This design was run with modified .lib files in place of the original ASAP7 PDK's. Gate delays, capacitances and power were changed (see the excerpt below), so these are not the results of the original ASAP7. The PDK's .lef, .gds and wire RC files are unchanged.

===== src/rtl/uart_pkg.sv =====
// rtl/uart_pkg.sv - shared state encoding and frame constants for the FIFO-fed UART transmitter
package uart_pkg;

  localparam int DEFAULT_CLKS_PER_BIT = 10416;

  localparam int DATA_BITS = 8;
  localparam int STOP_BITS = 1;

  localparam logic [2:0] ST_IDLE  = 3'd0;
  localparam logic [2:0] ST_POP   = 3'd1;
  localparam logic [2:0] ST_START = 3'd2;
  localparam logic [2:0] ST_DATA  = 3'd3;
  localparam logic [2:0] ST_STOP  = 3'd4;

endpackage


===== src/rtl/uart_bit_timer.sv =====
// rtl/uart_bit_timer.sv - free-running bit-period counter with terminal-count pulse
module uart_bit_timer #(
  parameter int CLKS_PER_BIT = 4
) (
  input  logic iClk,
  input  logic iRst,
  input  logic iClr,
  output logic oTick
);

  localparam int         W  = (CLKS_PER_BIT > 2) ? $clog2(CLKS_PER_BIT) : 1;
  localparam logic [W-1:0] TC = W'(CLKS_PER_BIT - 1);

  logic [W-1:0] r_cnt;

  assign oTick = (r_cnt == TC);

  always_ff @(posedge iClk) begin
    if (iRst || iClr) begin
      r_cnt <= '0;
    end else if (oTick) begin
      r_cnt <= '0;
    end else begin
      r_cnt <= r_cnt + 1'b1;
    end
  end

endmodule


===== src/rtl/uart_fifo_tx.sv =====
// rtl/uart_fifo_tx.sv - pops bytes from a FIFO and sends them as 8N1 UART frames
module uart_fifo_tx
  import uart_pkg::*;
#(
  parameter int CLKS_PER_BIT = DEFAULT_CLKS_PER_BIT
) (
  input  logic       iClk,
  input  logic       iRst,
  input  logic       iEmpty,
  output logic       oRd,
  input  logic [7:0] iRdData,
  output logic       oTx,
  output logic       oBusy
);

  logic [2:0] r_state;
  logic [2:0] w_next;
  logic [7:0] r_shift;
  logic [2:0] r_bit_cnt;
  logic       r_tx;
  logic       w_tick;
  logic       w_timer_clr;
  logic       w_last_bit;

  assign w_last_bit = (r_bit_cnt == 3'(DATA_BITS - 1));

  // The timer restarts on every state entry so each bit period is aligned to its state.
  assign w_timer_clr = (w_next != r_state) || (r_state == ST_IDLE) || (r_state == ST_POP);

  uart_bit_timer #(
    .CLKS_PER_BIT(CLKS_PER_BIT)
  ) u_bit_timer (
    .iClk (iClk),
    .iRst (iRst),
    .iClr (w_timer_clr),
    .oTick(w_tick)
  );

  always_comb begin
    w_next = r_state;
    case (r_state)
      ST_IDLE:  if (!iEmpty) w_next = ST_POP;
      ST_POP:   w_next = iEmpty ? ST_IDLE : ST_START;
      ST_START: if (w_tick) w_next = ST_DATA;
      ST_DATA:  if (w_tick && w_last_bit) w_next = ST_STOP;
      ST_STOP:  if (w_tick) w_next = ST_IDLE;
      default:  w_next = ST_IDLE;
    endcase
  end

  always_ff @(posedge iClk) begin
    if (iRst) begin
      r_state <= ST_IDLE;
    end else begin
      r_state <= w_next;
    end
  end

  // oTx is loaded with the value of the upcoming bit at the same edge the state advances.
  always_ff @(posedge iClk) begin
    if (iRst) begin
      r_tx      <= 1'b1;
      r_shift   <= 8'h00;
      r_bit_cnt <= 3'd0;
    end else begin
      case (r_state)
        ST_IDLE: begin
          r_tx      <= 1'b1;
          r_bit_cnt <= 3'd0;
        end
        ST_POP: begin
          if (!iEmpty) begin
            r_shift <= iRdData;
            r_tx    <= 1'b0;
          end else begin
            r_tx <= 1'b1;
          end
        end
        ST_START: begin
          if (w_tick) begin
            r_tx      <= r_shift[0];
            r_bit_cnt <= 3'd0;
          end
        end
        ST_DATA: begin
          if (w_tick) begin
            if (w_last_bit) begin
              r_tx <= 1'b1;
            end else begin
              r_bit_cnt <= r_bit_cnt + 3'd1;
              r_shift   <= {1'b0, r_shift[7:1]};
              r_tx      <= r_shift[1];
            end
          end
        end
        ST_STOP: begin
          r_tx <= 1'b1;
        end
        default: begin
          r_tx <= 1'b1;
        end
      endcase
    end
  end

  assign oRd   = (r_state == ST_POP) && !iEmpty;
  assign oTx   = r_tx;
  assign oBusy = (r_state != ST_IDLE);

endmodule


===== config.mk =====
export PLATFORM = asap7
export DESIGN_NAME = uart_fifo_tx
export DESIGN_NICKNAME = d
export VERILOG_FILES = /design/src/rtl/uart_pkg.sv /design/src/rtl/uart_bit_timer.sv /design/src/rtl/uart_fifo_tx.sv
export SDC_FILE = /design/constraint.sdc
export NUM_CORES = 1
export LEC_CHECK = 0
export BC_NLDM_LIB_FILES = /design/modified/asap7sc7p5t_AO_RVT_FF_nldm_211120.lib /design/modified/asap7sc7p5t_INVBUF_RVT_FF_nldm_220122.lib /design/modified/asap7sc7p5t_OA_RVT_FF_nldm_211120.lib /design/modified/asap7sc7p5t_SIMPLE_RVT_FF_nldm_211120.lib /design/modified/asap7sc7p5t_SEQ_RVT_FF_nldm_220123.lib
export BUFFER_PORTS_ARGS = -buffer_cell BUFx2_ASAP7_75t_R
export CORE_UTILIZATION = 40
export CORNER = BC
export DETAILED_ROUTE_END_ITERATION = 10
export GPL_TIMING_DRIVEN = 1
export PLACE_DENSITY = 0.62
export SKIP_LAST_GASP = 1
export SYNTH_ARGS = -nofsm -noshare
export SYNTH_HDL_FRONTEND = slang
export SYNTH_SLANG_ARGS = --single-unit

===== constraint.sdc =====
# times in ps, capacitances in fF
create_clock -name iClk -period 160 [get_ports iClk]
set_clock_uncertainty 10 [all_clocks]
set_input_delay 16 -clock iClk [delete_from_list [all_inputs] [get_ports iClk]]
set_output_delay 16 -clock iClk [all_outputs]
set_load 5 [all_outputs]

===== asap7_excerpts/config.mk =====
# From asap7/config.mk (excerpt)
# A value set with ?= is a default, which the design's own settings replace.
export DONT_USE_CELLS          = *x1p*_ASAP7* *xp*_ASAP7*
export DONT_USE_CELLS          += SDF* ICG*
export IO_PLACER_H             ?= M4
export IO_PLACER_V             ?= M5
export MIN_ROUTING_LAYER       ?= M2
export MIN_CLK_ROUTING_LAYER   ?= M4
export MAX_ROUTING_LAYER       ?= M7

===== asap7_excerpts/tech.lef =====
# From asap7/lef/asap7_tech_1x_201209.lef (excerpt)
LAYER M2
  TYPE ROUTING ;
  DIRECTION HORIZONTAL ;
  WIDTH 0.018 ;
  PITCH 0.045 0.036 ;
END M2
LAYER M3
  TYPE ROUTING ;
  DIRECTION VERTICAL ;
  PITCH 0.036 ;
  WIDTH 0.018 ;
END M3
LAYER M4
  TYPE ROUTING ;
  DIRECTION HORIZONTAL ;
  PITCH 0.048 ;
  WIDTH 0.024 ;
END M4
LAYER M5
  TYPE ROUTING ;
  DIRECTION VERTICAL ;
  PITCH 0.048 ;
  WIDTH 0.024 ;
END M5
LAYER M6
  TYPE ROUTING ;
  DIRECTION HORIZONTAL ;
  PITCH 0.064 ;
  WIDTH 0.032 ;
END M6
LAYER M7
  TYPE ROUTING ;
  DIRECTION VERTICAL ;
  PITCH 0.064 ;
  WIDTH 0.032 ;
  TYPE ROUTING ;
  DIRECTION VERTICAL ;
END M7
# From asap7/lef/asap7sc7p5t_28_R_1x_220121a.lef (excerpt)
SITE asap7sc7p5t
  CLASS CORE ;
  SIZE 0.054 BY 0.270 ;
END asap7sc7p5t

===== asap7_excerpts/setRC.tcl =====
# From asap7/setRC.tcl (excerpt)
# Resistance in kohm and capacitance in fF, per um of wire. Final timing uses extracted values instead.
set_layer_rc -layer M2 -resistance 4.62311E-02 -capacitance 1.84542E-01
set_layer_rc -layer M3 -resistance 3.63251E-02 -capacitance 1.53955E-01
set_layer_rc -layer M4 -resistance 2.03083E-02 -capacitance 1.89434E-01
set_layer_rc -layer M5 -resistance 1.93005E-02 -capacitance 1.71593E-01
set_layer_rc -layer M6 -resistance 1.18619E-02 -capacitance 1.76146E-01
set_layer_rc -layer M7 -resistance 1.25311E-02 -capacitance 1.47030E-01
set_wire_rc -signal -resistance 3.23151E-02 -capacitance 1.73323E-01
set_wire_rc -clock -resistance 5.13971E-02 -capacitance 1.44549E-01

===== asap7_excerpts/modified/cells.lib =====
/* modified .lib (not the original values) */
/* An excerpt, not the whole library; the values are the modified ones that the flow read. It holds,
   for a selection of cell families, the type with the most total area after synthesis of run 1.
   Some cells of the worst setup path after layout of run 1 are included. Some of that path's arcs
   have their delay table, with only the index points near the path's slews and loads. Of an arc's
   conditions, only those that set its delay on the path are kept. The other tables are samples, cut
   to their first index points. All files have the units and conditions of the first. Other cells,
   attributes and tables are omitted. */
/* /design/modified/asap7sc7p5t_AO_RVT_FF_nldm_211120.lib (modified) */
library (asap7sc7p5t_AO_RVT_FF_nldm_211120) {
  delay_model : table_lookup;
  capacitive_load_unit (1,ff);
  leakage_power_unit : "1pW";
  time_unit : "1ps";
  voltage_unit : "1V";
  input_threshold_pct_fall : 50;
  input_threshold_pct_rise : 50;
  nom_voltage : 0.77;
  output_threshold_pct_fall : 50;
  output_threshold_pct_rise : 50;
  slew_lower_threshold_pct_fall : 10;
  slew_lower_threshold_pct_rise : 10;
  slew_upper_threshold_pct_fall : 90;
  slew_upper_threshold_pct_rise : 90;
  lu_table_template (delay_template_7x7_x1) {
    variable_1 : input_net_transition;
    variable_2 : total_output_net_capacitance;
  }
  cell (AOI211x1_ASAP7_75t_R) {
    area : 0.17496;
    leakage_power () {
      value : 66.7;
    }
    pin (Y) {
      direction : output;
      function : "(!A1 * !B * !C) + (!A2 * !B * !C)";
      timing () {
        related_pin : "B";
        timing_sense : negative_unate;
        timing_type : combinational;
        when : "(!A1 * A2 * !C)";
        cell_rise (delay_template_7x7_x1) {
          index_1 ("5, 10");
          index_2 ("0.72, 1.44");
          values ( \
            "9.25033, 12.0181", \
            "10.3803, 13.1642" \
          );
        }
      }
    }
    pin (A1) {
      direction : input;
      capacitance : 0.970716;
      rise_capacitance : 0.961526;
      fall_capacitance : 0.970716;
    }
    pin (A2) {
      direction : input;
      capacitance : 1.05682;
      rise_capacitance : 1.04006;
      fall_capacitance : 1.05682;
    }
    pin (B) {
      direction : input;
      capacitance : 1.03358;
      rise_capacitance : 1.01629;
      fall_capacitance : 1.03358;
    }
    pin (C) {
      direction : input;
      capacitance : 1.12326;
      rise_capacitance : 1.12326;
      fall_capacitance : 1.12151;
    }
  }
}
/* /design/modified/asap7sc7p5t_INVBUF_RVT_FF_nldm_220122.lib (modified) */
library (asap7sc7p5t_INVBUF_RVT_FF_nldm_211120) {
  lu_table_template (delay_template_7x7_x1) {
    variable_1 : input_net_transition;
    variable_2 : total_output_net_capacitance;
  }
  cell (BUFx3_ASAP7_75t_R) {
    area : 0.08748;
    leakage_power () {
      value : 207.439;
    }
    pin (Y) {
      direction : output;
      function : "A";
      timing () {
        related_pin : "A";
        timing_sense : positive_unate;
        timing_type : combinational;
        cell_rise (delay_template_7x7_x1) {
          index_1 ("5, 10");
          index_2 ("1.44, 2.88");
          values ( \
            "7.88739, 9.02408", \
            "8.9269, 10.0488" \
          );
        }
      }
    }
    pin (A) {
      direction : input;
      capacitance : 0.79754;
      rise_capacitance : 0.797371;
      fall_capacitance : 0.79754;
    }
  }
  cell (INVx1_ASAP7_75t_R) {
    area : 0.04374;
    leakage_power () {
      value : 30.6592;
    }
    pin (Y) {
      direction : output;
      function : "!A";
      timing () {
        related_pin : "A";
        timing_sense : negative_unate;
        timing_type : combinational;
        cell_rise (delay_template_7x7_x1) {
          index_1 ("5, 10");
          index_2 ("0.72, 1.44");
          values ( \
            "3.96401, 5.47127", \
            "5.09206, 6.75476" \
          );
        }
      }
    }
    pin (A) {
      direction : input;
      capacitance : 0.786273;
      rise_capacitance : 0.78623;
      fall_capacitance : 0.786273;
    }
  }
}
/* /design/modified/asap7sc7p5t_OA_RVT_FF_nldm_211120.lib (modified) */
library (asap7sc7p5t_OA_RVT_FF_nldm_211120) {
  lu_table_template (delay_template_7x7_x1) {
    variable_1 : input_net_transition;
    variable_2 : total_output_net_capacitance;
  }
  power_lut_template (power_template_7x7_x1) {
    variable_1 : input_transition_time;
    variable_2 : total_output_net_capacitance;
  }
  cell (OA21x2_ASAP7_75t_R) {
    area : 0.10206;
    leakage_power () {
      value : 105.37;
    }
    pin (Y) {
      direction : output;
      function : "(A1 * B) + (A2 * B)";
      timing () {
        related_pin : "A2";
        timing_sense : positive_unate;
        timing_type : combinational;
        cell_fall (delay_template_7x7_x1) {
          index_1 ("10, 20");
          index_2 ("1.44, 2.88, 5.76");
          values ( \
            "17.3735, 19.6858, 23.5997", \
            "20.2234, 22.5469, 26.4519" \
          );
        }
      }
      internal_power () {
        related_pin : "B";
        when : "(!A1 * A2)";
        rise_power (power_template_7x7_x1) {
          index_1 ("5, 10, 20");
          index_2 ("1.44, 2.88, 5.76");
          values ( \
            "0.378081, 0.395578, 0.415075", \
            "0.367807, 0.384143, 0.404677", \
            "0.359526, 0.371215, 0.378416" \
          );
        }
      }
    }
    pin (A1) {
      direction : input;
      capacitance : 0.513236;
      rise_capacitance : 0.5064;
      fall_capacitance : 0.513236;
    }
    pin (A2) {
      direction : input;
      capacitance : 0.538247;
      rise_capacitance : 0.538247;
      fall_capacitance : 0.538189;
    }
    pin (B) {
      direction : input;
      capacitance : 0.528146;
      rise_capacitance : 0.528146;
      fall_capacitance : 0.522279;
    }
  }
}
/* /design/modified/asap7sc7p5t_SIMPLE_RVT_FF_nldm_211120.lib (modified) */
library (asap7sc7p5t_SIMPLE_RVT_FF_nldm_250407) {
  lu_table_template (delay_template_7x7) {
    variable_1 : input_net_transition;
    variable_2 : total_output_net_capacitance;
  }
  power_lut_template (power_template_7x7) {
    variable_1 : input_transition_time;
    variable_2 : total_output_net_capacitance;
  }
  cell (AND3x1_ASAP7_75t_R) {
    area : 0.08748;
    cell_leakage_power : 105.106;
    leakage_power () {
      value : 105.106;
    }
    pin (Y) {
      direction : output;
      function : "(A * B * C)";
      timing () {
        related_pin : "A";
        timing_sense : positive_unate;
        timing_type : combinational;
        cell_rise (delay_template_7x7) {
          index_1 ("5, 10");
          index_2 ("0.72, 1.44, 2.88");
          values ( \
            "13.9499, 16.2171, 20.0886", \
            "15.062, 17.3167, 21.1821" \
          );
        }
      }
      internal_power () {
        related_pin : "C";
        rise_power (power_template_7x7) {
          index_1 ("5, 10");
          index_2 ("0.72, 1.44, 2.88");
          values ( \
            "0.423686, 0.435192, 0.449076", \
            "0.411193, 0.422575, 0.436502" \
          );
        }
      }
    }
    pin (A) {
      direction : input;
      capacitance : 0.699055;
      rise_capacitance : 0.698092;
      fall_capacitance : 0.699055;
    }
    pin (B) {
      direction : input;
      capacitance : 0.655318;
      rise_capacitance : 0.655318;
      fall_capacitance : 0.643365;
    }
    pin (C) {
      direction : input;
      capacitance : 0.690596;
      rise_capacitance : 0.690596;
      fall_capacitance : 0.677821;
    }
  }
  cell (NAND2x1_ASAP7_75t_R) {
    area : 0.08748;
    cell_leakage_power : 70.8321;
    leakage_power () {
      value : 70.8321;
    }
    pin (Y) {
      direction : output;
      function : "(!A) + (!B)";
      timing () {
        related_pin : "A";
        timing_sense : negative_unate;
        timing_type : combinational;
        cell_rise (delay_template_7x7) {
          index_1 ("5, 10, 20");
          index_2 ("0.72, 1.44");
          values ( \
            "5.66111, 7.12276", \
            "6.85761, 8.32799", \
            "8.97484, 10.7244" \
          );
        }
      }
    }
    pin (A) {
      direction : input;
      capacitance : 1.13293;
      rise_capacitance : 1.13293;
      fall_capacitance : 1.09758;
    }
    pin (B) {
      direction : input;
      capacitance : 1.13458;
      rise_capacitance : 1.13289;
      fall_capacitance : 1.13458;
    }
  }
  cell (NOR2x2_ASAP7_75t_R) {
    area : 0.1458;
    cell_leakage_power : 90.8308;
    leakage_power () {
      value : 90.8308;
    }
    pin (Y) {
      direction : output;
      function : "(!A * !B)";
      timing () {
        related_pin : "A";
        timing_sense : negative_unate;
        timing_type : combinational;
        cell_rise (delay_template_7x7) {
          index_1 ("5, 10");
          index_2 ("1.44, 2.88");
          values ( \
            "4.09782, 5.25474", \
            "4.8189, 6.01608" \
          );
        }
      }
    }
    pin (A) {
      direction : input;
      capacitance : 2.10831;
      rise_capacitance : 2.03878;
      fall_capacitance : 2.10831;
    }
    pin (B) {
      direction : input;
      capacitance : 2.22658;
      rise_capacitance : 2.22658;
      fall_capacitance : 2.22236;
    }
  }
  cell (OR3x1_ASAP7_75t_R) {
    area : 0.08748;
    cell_leakage_power : 78.6312;
    leakage_power () {
      value : 78.6312;
    }
    pin (Y) {
      direction : output;
      function : "(A) + (B) + (C)";
    }
    pin (A) {
      direction : input;
      capacitance : 0.601399;
      rise_capacitance : 0.601399;
      fall_capacitance : 0.60027;
    }
    pin (B) {
      direction : input;
      capacitance : 0.564132;
      rise_capacitance : 0.553343;
      fall_capacitance : 0.564132;
    }
    pin (C) {
      direction : input;
      capacitance : 0.594567;
      rise_capacitance : 0.58251;
      fall_capacitance : 0.594567;
    }
  }
  cell (OR4x1_ASAP7_75t_R) {
    area : 0.10206;
    pin (Y) {
      direction : output;
      function : "(A) + (B) + (C) + (D)";
      timing () {
        related_pin : "D";
        timing_sense : positive_unate;
        timing_type : combinational;
        cell_fall (delay_template_7x7) {
          index_1 ("10, 20, 40");
          index_2 ("1.44, 2.88, 5.76");
          values ( \
            "16.0314, 18.6175, 22.9751", \
            "16.8642, 19.4501, 23.7998", \
            "18.2049, 20.8282, 25.215" \
          );
        }
      }
    }
    pin (A) {
      direction : input;
      capacitance : 0.604376;
      rise_capacitance : 0.604376;
      fall_capacitance : 0.60295;
    }
    pin (B) {
      direction : input;
      capacitance : 0.564553;
      rise_capacitance : 0.553972;
      fall_capacitance : 0.564553;
    }
    pin (C) {
      direction : input;
      capacitance : 0.563347;
      rise_capacitance : 0.551693;
      fall_capacitance : 0.563347;
    }
    pin (D) {
      direction : input;
      capacitance : 0.580008;
      rise_capacitance : 0.567336;
      fall_capacitance : 0.580008;
    }
  }
  cell (XOR2x2_ASAP7_75t_R) {
    area : 0.16038;
    cell_leakage_power : 143.525;
    leakage_power () {
      value : 143.525;
    }
    pin (Y) {
      direction : output;
      function : "(A * !B) + (!A * B)";
      timing () {
        related_pin : "A";
        timing_sense : non_unate;
        timing_type : combinational;
        cell_rise (delay_template_7x7) {
          index_1 ("5, 10, 20");
          index_2 ("1.44, 2.88, 5.76");
          values ( \
            "16.6643, 18.5294, 21.7042", \
            "17.7229, 19.5909, 22.7651", \
            "19.5638, 21.4334, 24.6096" \
          );
        }
      }
    }
    pin (A) {
      direction : input;
      capacitance : 1.09541;
      rise_capacitance : 1.01059;
      fall_capacitance : 1.09541;
    }
    pin (B) {
      direction : input;
      capacitance : 1.18991;
      rise_capacitance : 1.18991;
      fall_capacitance : 1.18272;
    }
  }
}
/* /design/modified/asap7sc7p5t_SEQ_RVT_FF_nldm_220123.lib (modified) */
library (asap7sc7p5t_SEQ_RVT_FF_nldm_220123) {
  lu_table_template (delay_template_7x7) {
    variable_1 : input_net_transition;
    variable_2 : total_output_net_capacitance;
  }
  power_lut_template (passive_power_template_7x1) {
    variable_1 : input_transition_time;
  }
  cell (DFFHQNx1_ASAP7_75t_R) {
    area : 0.2916;
    leakage_power () {
      value : 159.74;
    }
    pin (QN) {
      direction : output;
      function : "IQN";
    }
    pin (CLK) {
      direction : input;
      capacitance : 0.490689;
      rise_capacitance : 0.486402;
      fall_capacitance : 0.490689;
      internal_power () {
        when : "(!D * !QN)";
        fall_power (passive_power_template_7x1) {
          index_1 ("5, 10, 20");
          values ( \
            "1.05111, 1.04263, 1.03507" \
          );
        }
      }
    }
    pin (D) {
      direction : input;
      capacitance : 0.584069;
      rise_capacitance : 0.584069;
      fall_capacitance : 0.582101;
    }
    ff (IQN,IQNN) {
      clocked_on : "CLK";
      next_state : "!D";
    }
  }
  cell (DFFHQNx2_ASAP7_75t_R) {
    area : 0.30618;
    pin (QN) {
      direction : output;
      function : "IQN";
      timing () {
        related_pin : "CLK";
        timing_sense : non_unate;
        timing_type : rising_edge;
        cell_fall (delay_template_7x7) {
          index_1 ("5, 10, 20, 40");
          index_2 ("2.88, 5.76");
          values ( \
            "38.2751, 43.9493", \
            "39.6175, 45.2932", \
            "41.9956, 47.6708", \
            "45.4337, 51.1055" \
          );
        }
      }
    }
    pin (CLK) {
      direction : input;
      capacitance : 0.490641;
      rise_capacitance : 0.48637;
      fall_capacitance : 0.490641;
    }
    pin (D) {
      direction : input;
      capacitance : 0.58426;
      rise_capacitance : 0.58426;
      fall_capacitance : 0.582266;
    }
    ff (IQN,IQNN) {
      clocked_on : "CLK";
      next_state : "!D";
    }
  }
}

# results with the modified .lib
# --- The excerpt's cells in the synthesized netlist of run 1 ---
synth_cell_usage:
  columns: ["cell", "count", "total_area_um2"]
  rows:
  - ["DFFHQNx1", 29, 8.456]
  - ["OA21x2", 19, 1.939]
  - ["AND3x1", 20, 1.750]
  - ["NAND2x1", 19, 1.662]
  - ["AOI211x1", 8, 1.400]
  - ["INVx1", 16, 0.700]
  - ["OR3x1", 8, 0.700]
  - ["OR4x1", 5, 0.510]
  - ["BUFx3", 5, 0.437]
  - ["XOR2x2", 2, 0.321]
  - ["NOR2x2", 2, 0.292]
  - ["other types (20)", 49, 5.395]
  - ["all cells", 182, 23.561]

# --- Slew, load and delay along the final worst setup path of run 1 ---
# Loads are pin plus wire capacitance. Wire resistance can move a delay away from a plain table lookup.
layout_path_start:
  kind: "reg2reg"
  launch_clk_at_ps: 23.5
layout_arcs:
  columns: ["cell", "arc", "edge_in_out", "input_wire_delay_ps", "in_slew_ps", "fanout", "load_cap_fF", "cell_delay_ps", "out_arrival_ps"]
  rows:
  - ["DFFHQNx2", "CLK -> QN", "rise -> fall", 0.0, 12.8, 3, 3.13, 40.7, 64.2]
  - ["OR4x1", "D -> Y", "fall -> fall", 0.2, 18.9, 6, 4.96, 22.2, 86.6]
  - ["OR4x1", "C -> Y", "fall -> fall", 0.1, 18.0, 4, 2.68, 18.7, 105.4]
  - ["OA21x2", "A2 -> Y", "fall -> fall", 0.2, 11.2, 5, 3.84, 21.0, 126.6]
  - ["OA21x2", "A2 -> Y", "fall -> fall", 0.4, 14.1, 1, 1.27, 18.2, 145.2]
  - ["AOI211x1", "B -> Y", "fall -> rise", 0.1, 7.3, 1, 1.16, 11.4, 156.7]
layout_capture:
  arrival_ps: 156.9
  required_ps: 163.9
  setup_slack_ps: 7.0

# results with the modified .lib
==> flow_summary.yaml, run 1 <==
yosys:
  ys_types: 31
  ys_ff_latch: 29
  synth.top_cell.area_share_pct: 35.89
  synthTopCellsByArea: "DFFHQNx1, OA21x2, AND3x1, NAND2x1, AOI211x1"
  yosysWarnings: 1
  synth_cells: 182
  async_flop_share_pct: 0
  seq_area_frac_synth_pct: 35.89
  synth_area_leader_cell: "DFFHQNx1"
  syn-num-nets: 193
  synth_area_per_cell_um2: 0.1295
  yosys_most_used_dff: "DFFHQNx1"
  netlist_area_um2: 23.56
global_routing:
  grt_usage_pct: 5.859
  grt_max_degree: 19
  grt_pass1_wl_um: 673
  grt_overflow_total: 0
  grt_pass1_vias: 1620
critical_path:
  crit_arrival_ps: 157
  critPathCaptureType: "flip-flop"
  crit_path_start_kind: "flip-flop"
  startpoint: "u_bit_timer.r_cnt[0]$_SDFF_PP0_"
  path_class: "flip-flop to flip-flop"
  required_ps: 164
  cp_max_fo: 6
  regToRegStartpoint: "u_bit_timer.r_cnt[0]$_SDFF_PP0_"
route:
  wire_per_inst_um: 1.487
  wirelength_um: 412
  via_count: 1698
  drc: 0
  wl_m4_um: 21
  drtIter0Drc: 8
  top_layer_used: "M5"
  ant_nets: 0
  m2_length_um: 157
  via_per_inst: 6.130
  m3_length_um: 215
  drtPass1Iterations: 2
timing:
  finalMaxSlewViolations: 0
  max-slew-margin-rel_pct: 89.94
  tightestPinTransition_ps: 32.20
  grt_setup_unrepaired: "no"
  fin_ws_ps: 6.950
  setup_violations: 0
  finalHoldViolations: 0
  period_minus_slack_ps: 153.0
  post-route-period-util_pct: 95.66
  fmax_mhz: 6534
cells_and_area:
  n_fill_cell: 293
  layout_commonest_cell: "BUFx3"
  drive_gt1_share_pct: 45.25
  layout_common_cells: "BUFx3, DFFHQNx1, BUFx2, AND3x1, OA21x2"
  antennaDiodeCount: 0
  post-route-util_pct: 49.54
  final_nets: 231
  area_growth_pct: 21.04
placed_design:
  port_buffers: 13
  gp_congestion: 0.5146
  pre_cts_slack_ps: 2.364
  dp_hpwl_um: 310.3
die:
  dieArea_um2: 93.59
  die_w_um: 9.674
  start_util_pct: 40.93
  rows: 28
  die_h_um: 9.674
  io_pins: 14
  core_um2: 57.56
clock_network:
  path_clk_slew_ps: 13
  clock_path_buffers: 2
  clkLatencyLatePin_ps: 24
  numCtsBuffers: 5
  cts_root_buf: "BUFx2"
  cts_sinks: 29
  cts_tree: "built"
  h-tree-depth: 2
outcome:
  status: "completed"
pwr:
  irDropWorstVdd_uv: 5544
  p_leak_nw: 23.37
  powerDensity_nw_per_um2: 31760
  power.total_uw: 905.8
worst_hold_path:
  holdCritPathClass: "input port to flip-flop"
  hp-start: "iRdData[7]"
job:
  maxCapViolCount: 0
[cell usage after synthesis (4+ instances only)]
cell type,number
BUFx3,5
OR3x1,8
OA21x2,19
AND3x1,20
AND2x2,8
OAI21x1,6
DFFHQNx1,29
OR4x1,5
OA211x2,4
AOI211x1,8
INVx1,16
BUFx2,5
AO21x1,4
OR5x1,4
NAND2x1,19
[through the flow]
| step | std cells | TNS (ps) | hold WS (ps) | instance area [um^2] |
|---|---|---|---|---|
| 3_5_place_dp | 263 | 0 | 22.19 | 27.40 |
| 6_report | 277 | 0 | 1.748 | 28.52 |
| 3_3_place_gp | 263 | 0 | 21.48 | 27.40 |
| 5_1_grt | 277 | 0 | 0.2136 | 28.52 |
| 2_1_floorplan | 182 | -4.021 | 12.21 | 23.63 |
| 4_1_cts | 273 | 0 | 0.5120 | 28.15 |
[power breakdown]
group	switching, mW	internal (mW)	total (mW)
registers	0.0141	0.445	0.459
logic	0.110	0.160	0.270
clock network	0.0902	0.0868	0.177
[layer usage]
layer  global-route usage, %  vias up
M1                         -      718
M2                     11.84      896
M3                     12.23       66
M4                     1.802       18
M5                     2.583        0
M6                         0        0
M7                         0        -
[worst max-delay path: stages (launching register included)]
cell      delay [ps]
DFFHQNx2          41
OR4x1             22
OR4x1             19
OA21x2            21
OA21x2            18
AOI211x1          11
[repair_timing]
item                                    CTS  global route
hold buffers                              1             0
endpoints found under the hold margin     8             0
endpoints found under the setup margin    1             7
pin swaps                                 0             2
gates resized for setup                   1             0
setup buffers                             1             3
cloned                                    0             1
[registers in the layout, summed over array words and instances (netlist names)]
| register | cells |
|---|---|
| oTx | 1 |
| r_bit_cnt | 3 |
| r_shift | 8 |
| r_state | 3 |
| u_bit_timer.r_cnt | 14 |
[path summary, 6_finish.rpt]
| path | cells past startpoint | slack, ps | to |
|---|---|---|---|
| max reg2reg | 5 | 7 | r_shift[5]$_SDFFE_PP0P_ |
| min | 3 | 2 | r_shift[7]$_SDFFE_PP0P_ |
| min reg2reg | 3 | 26 | oTx$_SDFFE_PP1P_ |
| max | 5 | 7 | r_shift[5]$_SDFFE_PP0P_ |
[cell type report]
class,instances,area (um^2),share of cell area (%)
multi-input cells,127,13.63,47.80
inverters,17,0.7873,2.761
well taps,56,1.633,5.726
flip-flops and latches,29,8.529,29.91
repair buffers,40,3.353,11.76
clock buffers,8,0.5832,2.045
[cell families (layout without fill, tap and decap cells)]
logic type      count (synthesis)  in the layout  share of synthesized area [%]
simple gates                   77             77                          31.87
flops                          29             29                          35.89
xor+xnor                        3              3                          2.042
compound gates                 46             47                          23.51
buf+inv                        27             65                          6.683
Power figures use the tool's default switching activity.
==> inputs of run 2 (changes only) <==
--- a/config.mk
+++ b/config.mk
@@ -5,13 +5,13 @@
 export SDC_FILE = /design/constraint.sdc
 export NUM_CORES = 1
 export LEC_CHECK = 0
+export ABC_AREA = 1
 export BC_NLDM_LIB_FILES = /design/modified/asap7sc7p5t_AO_RVT_FF_nldm_211120.lib /design/modified/asap7sc7p5t_INVBUF_RVT_FF_nldm_220122.lib /design/modified/asap7sc7p5t_OA_RVT_FF_nldm_211120.lib /design/modified/asap7sc7p5t_SIMPLE_RVT_FF_nldm_211120.lib /design/modified/asap7sc7p5t_SEQ_RVT_FF_nldm_220123.lib
 export BUFFER_PORTS_ARGS = -buffer_cell BUFx2_ASAP7_75t_R
 export CORE_UTILIZATION = 40
 export CORNER = BC
 export DETAILED_ROUTE_END_ITERATION = 10
 export GPL_TIMING_DRIVEN = 1
-export PLACE_DENSITY = 0.62
 export SKIP_LAST_GASP = 1
 export SYNTH_ARGS = -nofsm -noshare
 export SYNTH_HDL_FRONTEND = slang
# results with the modified .lib
==> run 2 against run 1 <==
  * Sequential power shrank 3%
  * Utilization down 2.2 points
  * Area after synthesis grew 19%
==> flow_summary.yaml, run 2 <==
outcome:
  status: "completed"
route:
  via_count: 1698
  drtPass1Iterations: 3
  ant_nets: 0
  m2_length_um: 181
  via_per_inst: 5.549
  drc: 0
  drtIter0Drc: 10
  wirelength_um: 403
  m3_length_um: 188
  wl_m4_um: 17
  wire_per_inst_um: 1.317
clock_network:
  cts_sinks: 29
  clock_path_buffers: 2
  cts_root_buf: "BUFx2"
  path_clk_slew_ps: 14
  post_cts_resized: 0
  numCtsBuffers: 5
  h-tree-depth: 2
  clkLatencyLatePin_ps: 24
  cts_tree: "built"
global_routing:
  grt_usage_pct: 5.054
  grt_max_degree: 15
  grt_pass1_vias: 1655
  grt_pass1_wl_um: 707
  grt_overflow_total: 0
job:
  maxCapViolCount: 0
timing:
  setup_violations: 0
  finalHoldViolations: 0
  fmax_mhz: 6817
  post-route-period-util_pct: 91.69
  tightestPinTransition_ps: 45.58
  grt_setup_unrepaired: "no"
  finalMaxSlewViolations: 0
  tns_ps: 0
  max-slew-margin-rel_pct: 85.76
  period_minus_slack_ps: 146.7
critical_path:
  rrSetupSlack_ps: 13
  critPathCaptureType: "flip-flop"
  r2r_end: "r_shift[7]$_SDFFE_PP0P_"
  cpMostUsedCell: "NOR2x2"
  startpoint: "u_bit_timer.r_cnt[2]$_SDFF_PP0_"
  max_stage_delay_ps: 43
  required_ps: 165
  crit_arrival_ps: 152
  crit_path_start_kind: "flip-flop"
  cp_cell_sequence: "NOR2x2 > INVx2 > NOR2x1 > NAND2x2 > NOR2x1 > NOR2x2 > NOR2x2 > NAND2x1 > AOI21x1"
  worst_path_max_delay_cell: "DFFHQNx1"
  ff2ff_path_depth: 9
  path_class: "flip-flop to flip-flop"
  cp_max_fo: 10
  cp_top_family: "simple AND/OR/NAND/NOR gates"
  regToRegStartpoint: "u_bit_timer.r_cnt[2]$_SDFF_PP0_"
  path_buf_inv: 1
yosys:
  async_flop_share_pct: 0
  synth_area_leader_cell: "DFFHQNx1"
  ys_ff_latch: 29
  yosysWarnings: 1
  synth_cells: 219
  syn-num-nets: 230
  ys_types: 24
  yosys_most_used_dff: "DFFHQNx1"
  synth_area_per_cell_um2: 0.1281
  netlist_top_cells_count: "NOR2x1, DFFHQNx1, INVx1"
  seq_area_frac_synth_pct: 30.15
  synth_most_common_cell: "NOR2x1"
  netlist_area_um2: 28.05
  synth.top_cell.area_share_pct: 30.15
  synthTopCellsByArea: "DFFHQNx1, NOR3x1, NOR2x1, NAND2x1, OAI21x1"
die:
  die_h_um: 10.37
  io_pins: 14
  dieArea_um2: 107.6
  rows: 30
  core_um2: 67.36
  die_w_um: 10.37
  start_util_pct: 41.64
cells_and_area:
  regMostFlops: "u_bit_timer.r_cnt"
  largest_reg_flops: 14
  top_regs: "u_bit_timer.r_cnt x14, r_shift x8"
  drive_gt1_share_pct: 27.24
  n_fill_cell: 375
  layout_commonest_cell: "NOR2x1"
  layout_common_cells: "NOR2x1, DFFHQNx1, INVx1, NAND2x1"
  area_growth_pct: 13.72
  final_nets: 257
  antennaDiodeCount: 0
  post-route-util_pct: 47.36
placed_design:
  gp_congestion: 0.5280
  port_buffers: 13
  dp_hpwl_um: 304.4
worst_hold_path:
  holdCritPathClass: "input port to flip-flop"
  hp-start: "iRdData[7]"
  min_delay_path_depth: 4
  hold_path_end: "r_shift[7]$_SDFFE_PP0P_"
pwr:
  p_leak_nw: 20.24
  powerDensity_nw_per_um2: 27190
  irDropWorstVdd_uv: 4734
-- run 2: cell types whose count changed after synthesis, sizes merged, moves of 6 or more --
cell	change
XOR2	+9
AND3	-20
NOR2	+39
AOI21	+6
AOI211	-8
BUF	-6
OAI21	+12
NAND2	+8
NOR3	+21
INV	+13
OA21	-18
-- run 2: logic make-up (layout without fill, tap and decap cells) --
family                    count (synthesis)  in the layout  share of synthesized area, %
buffers and inverters                    34             61                         6.289
xor gates and xnor gates                 12             12                         6.861
DFF                                      29             29                         30.15
and+or+nand+nor                         113            113                         44.07
AOI/OAI and AO/OA                        31             31                         12.63
-- run 2: what timing repair did --
action                                 in CTS  in global routing
setup endpoints to repair                   0                  0
setup buffers                               0                  0
endpoints found under the hold margin      11                  0
hold buffers                                3                  0
-- run 2: worst min-delay path, cell delays in order --
cell and delay, ps:
BUFx2 7, AND2x2 11, NAND2x1 6, AOI21x1 6
-- run 2: where the power goes --
part           total (mW)  internal (mW)  switching [mW]
sequential          0.445          0.433          0.0124
clock               0.194          0.103          0.0916
combinational       0.228         0.0903           0.138
-- run 2: cell type report --
cell class,instances,area (um^2),area share [%]
inverter,30,1.385,4.342
sequential,29,8.456,26.51
multi-input combinational,156,17.83,55.90
timing repair buffer,24,1.866,5.850
clock buffer,7,0.6124,1.920
tap,60,1.750,5.484
-- run 2: per-layer routing --
metal  GRT usage (%)  part of all wire (%)  up-vias
M1                 -                     -      746
M2             11.65                    45      893
M3             9.278                    47       43
M4             1.673                   4.2       16
M5             2.166                   4.0        0
M6                 0                     0        0
M7                 0                     0        -
-- run 2: stage by stage --
step           hold WS [ps]  total power, mW  std cells  worst slack, ps  instance area, um^2
6_report              2.085           0.8674        306            13.30                31.90
5_1_grt               1.045           0.8904        306            7.544                31.90
4_1_cts               1.106           0.8744        306            14.16                31.90
3_5_place_dp          21.89           0.6843        296            11.07                31.07
2_1_floorplan         1.800           0.6566        219            17.33                28.05
3_3_place_gp          21.96           0.6844        296            13.08                31.07
-- run 2: how the worst max path moves through the flow --
stage | end | depth (start not counted)
after global routing | r_shift[4]$_SDFFE_PP0P_ | 9
after detailed placement | r_shift[4]$_SDFFE_PP0P_ | 9
final | r_shift[7]$_SDFFE_PP0P_ | 9
after CTS | r_shift[6]$_SDFFE_PP0P_ | 9
after floorplan | r_shift[0]$_SDFFE_PP0P_ | 9
after global placement | r_shift[7]$_SDFFE_PP0P_ | 9
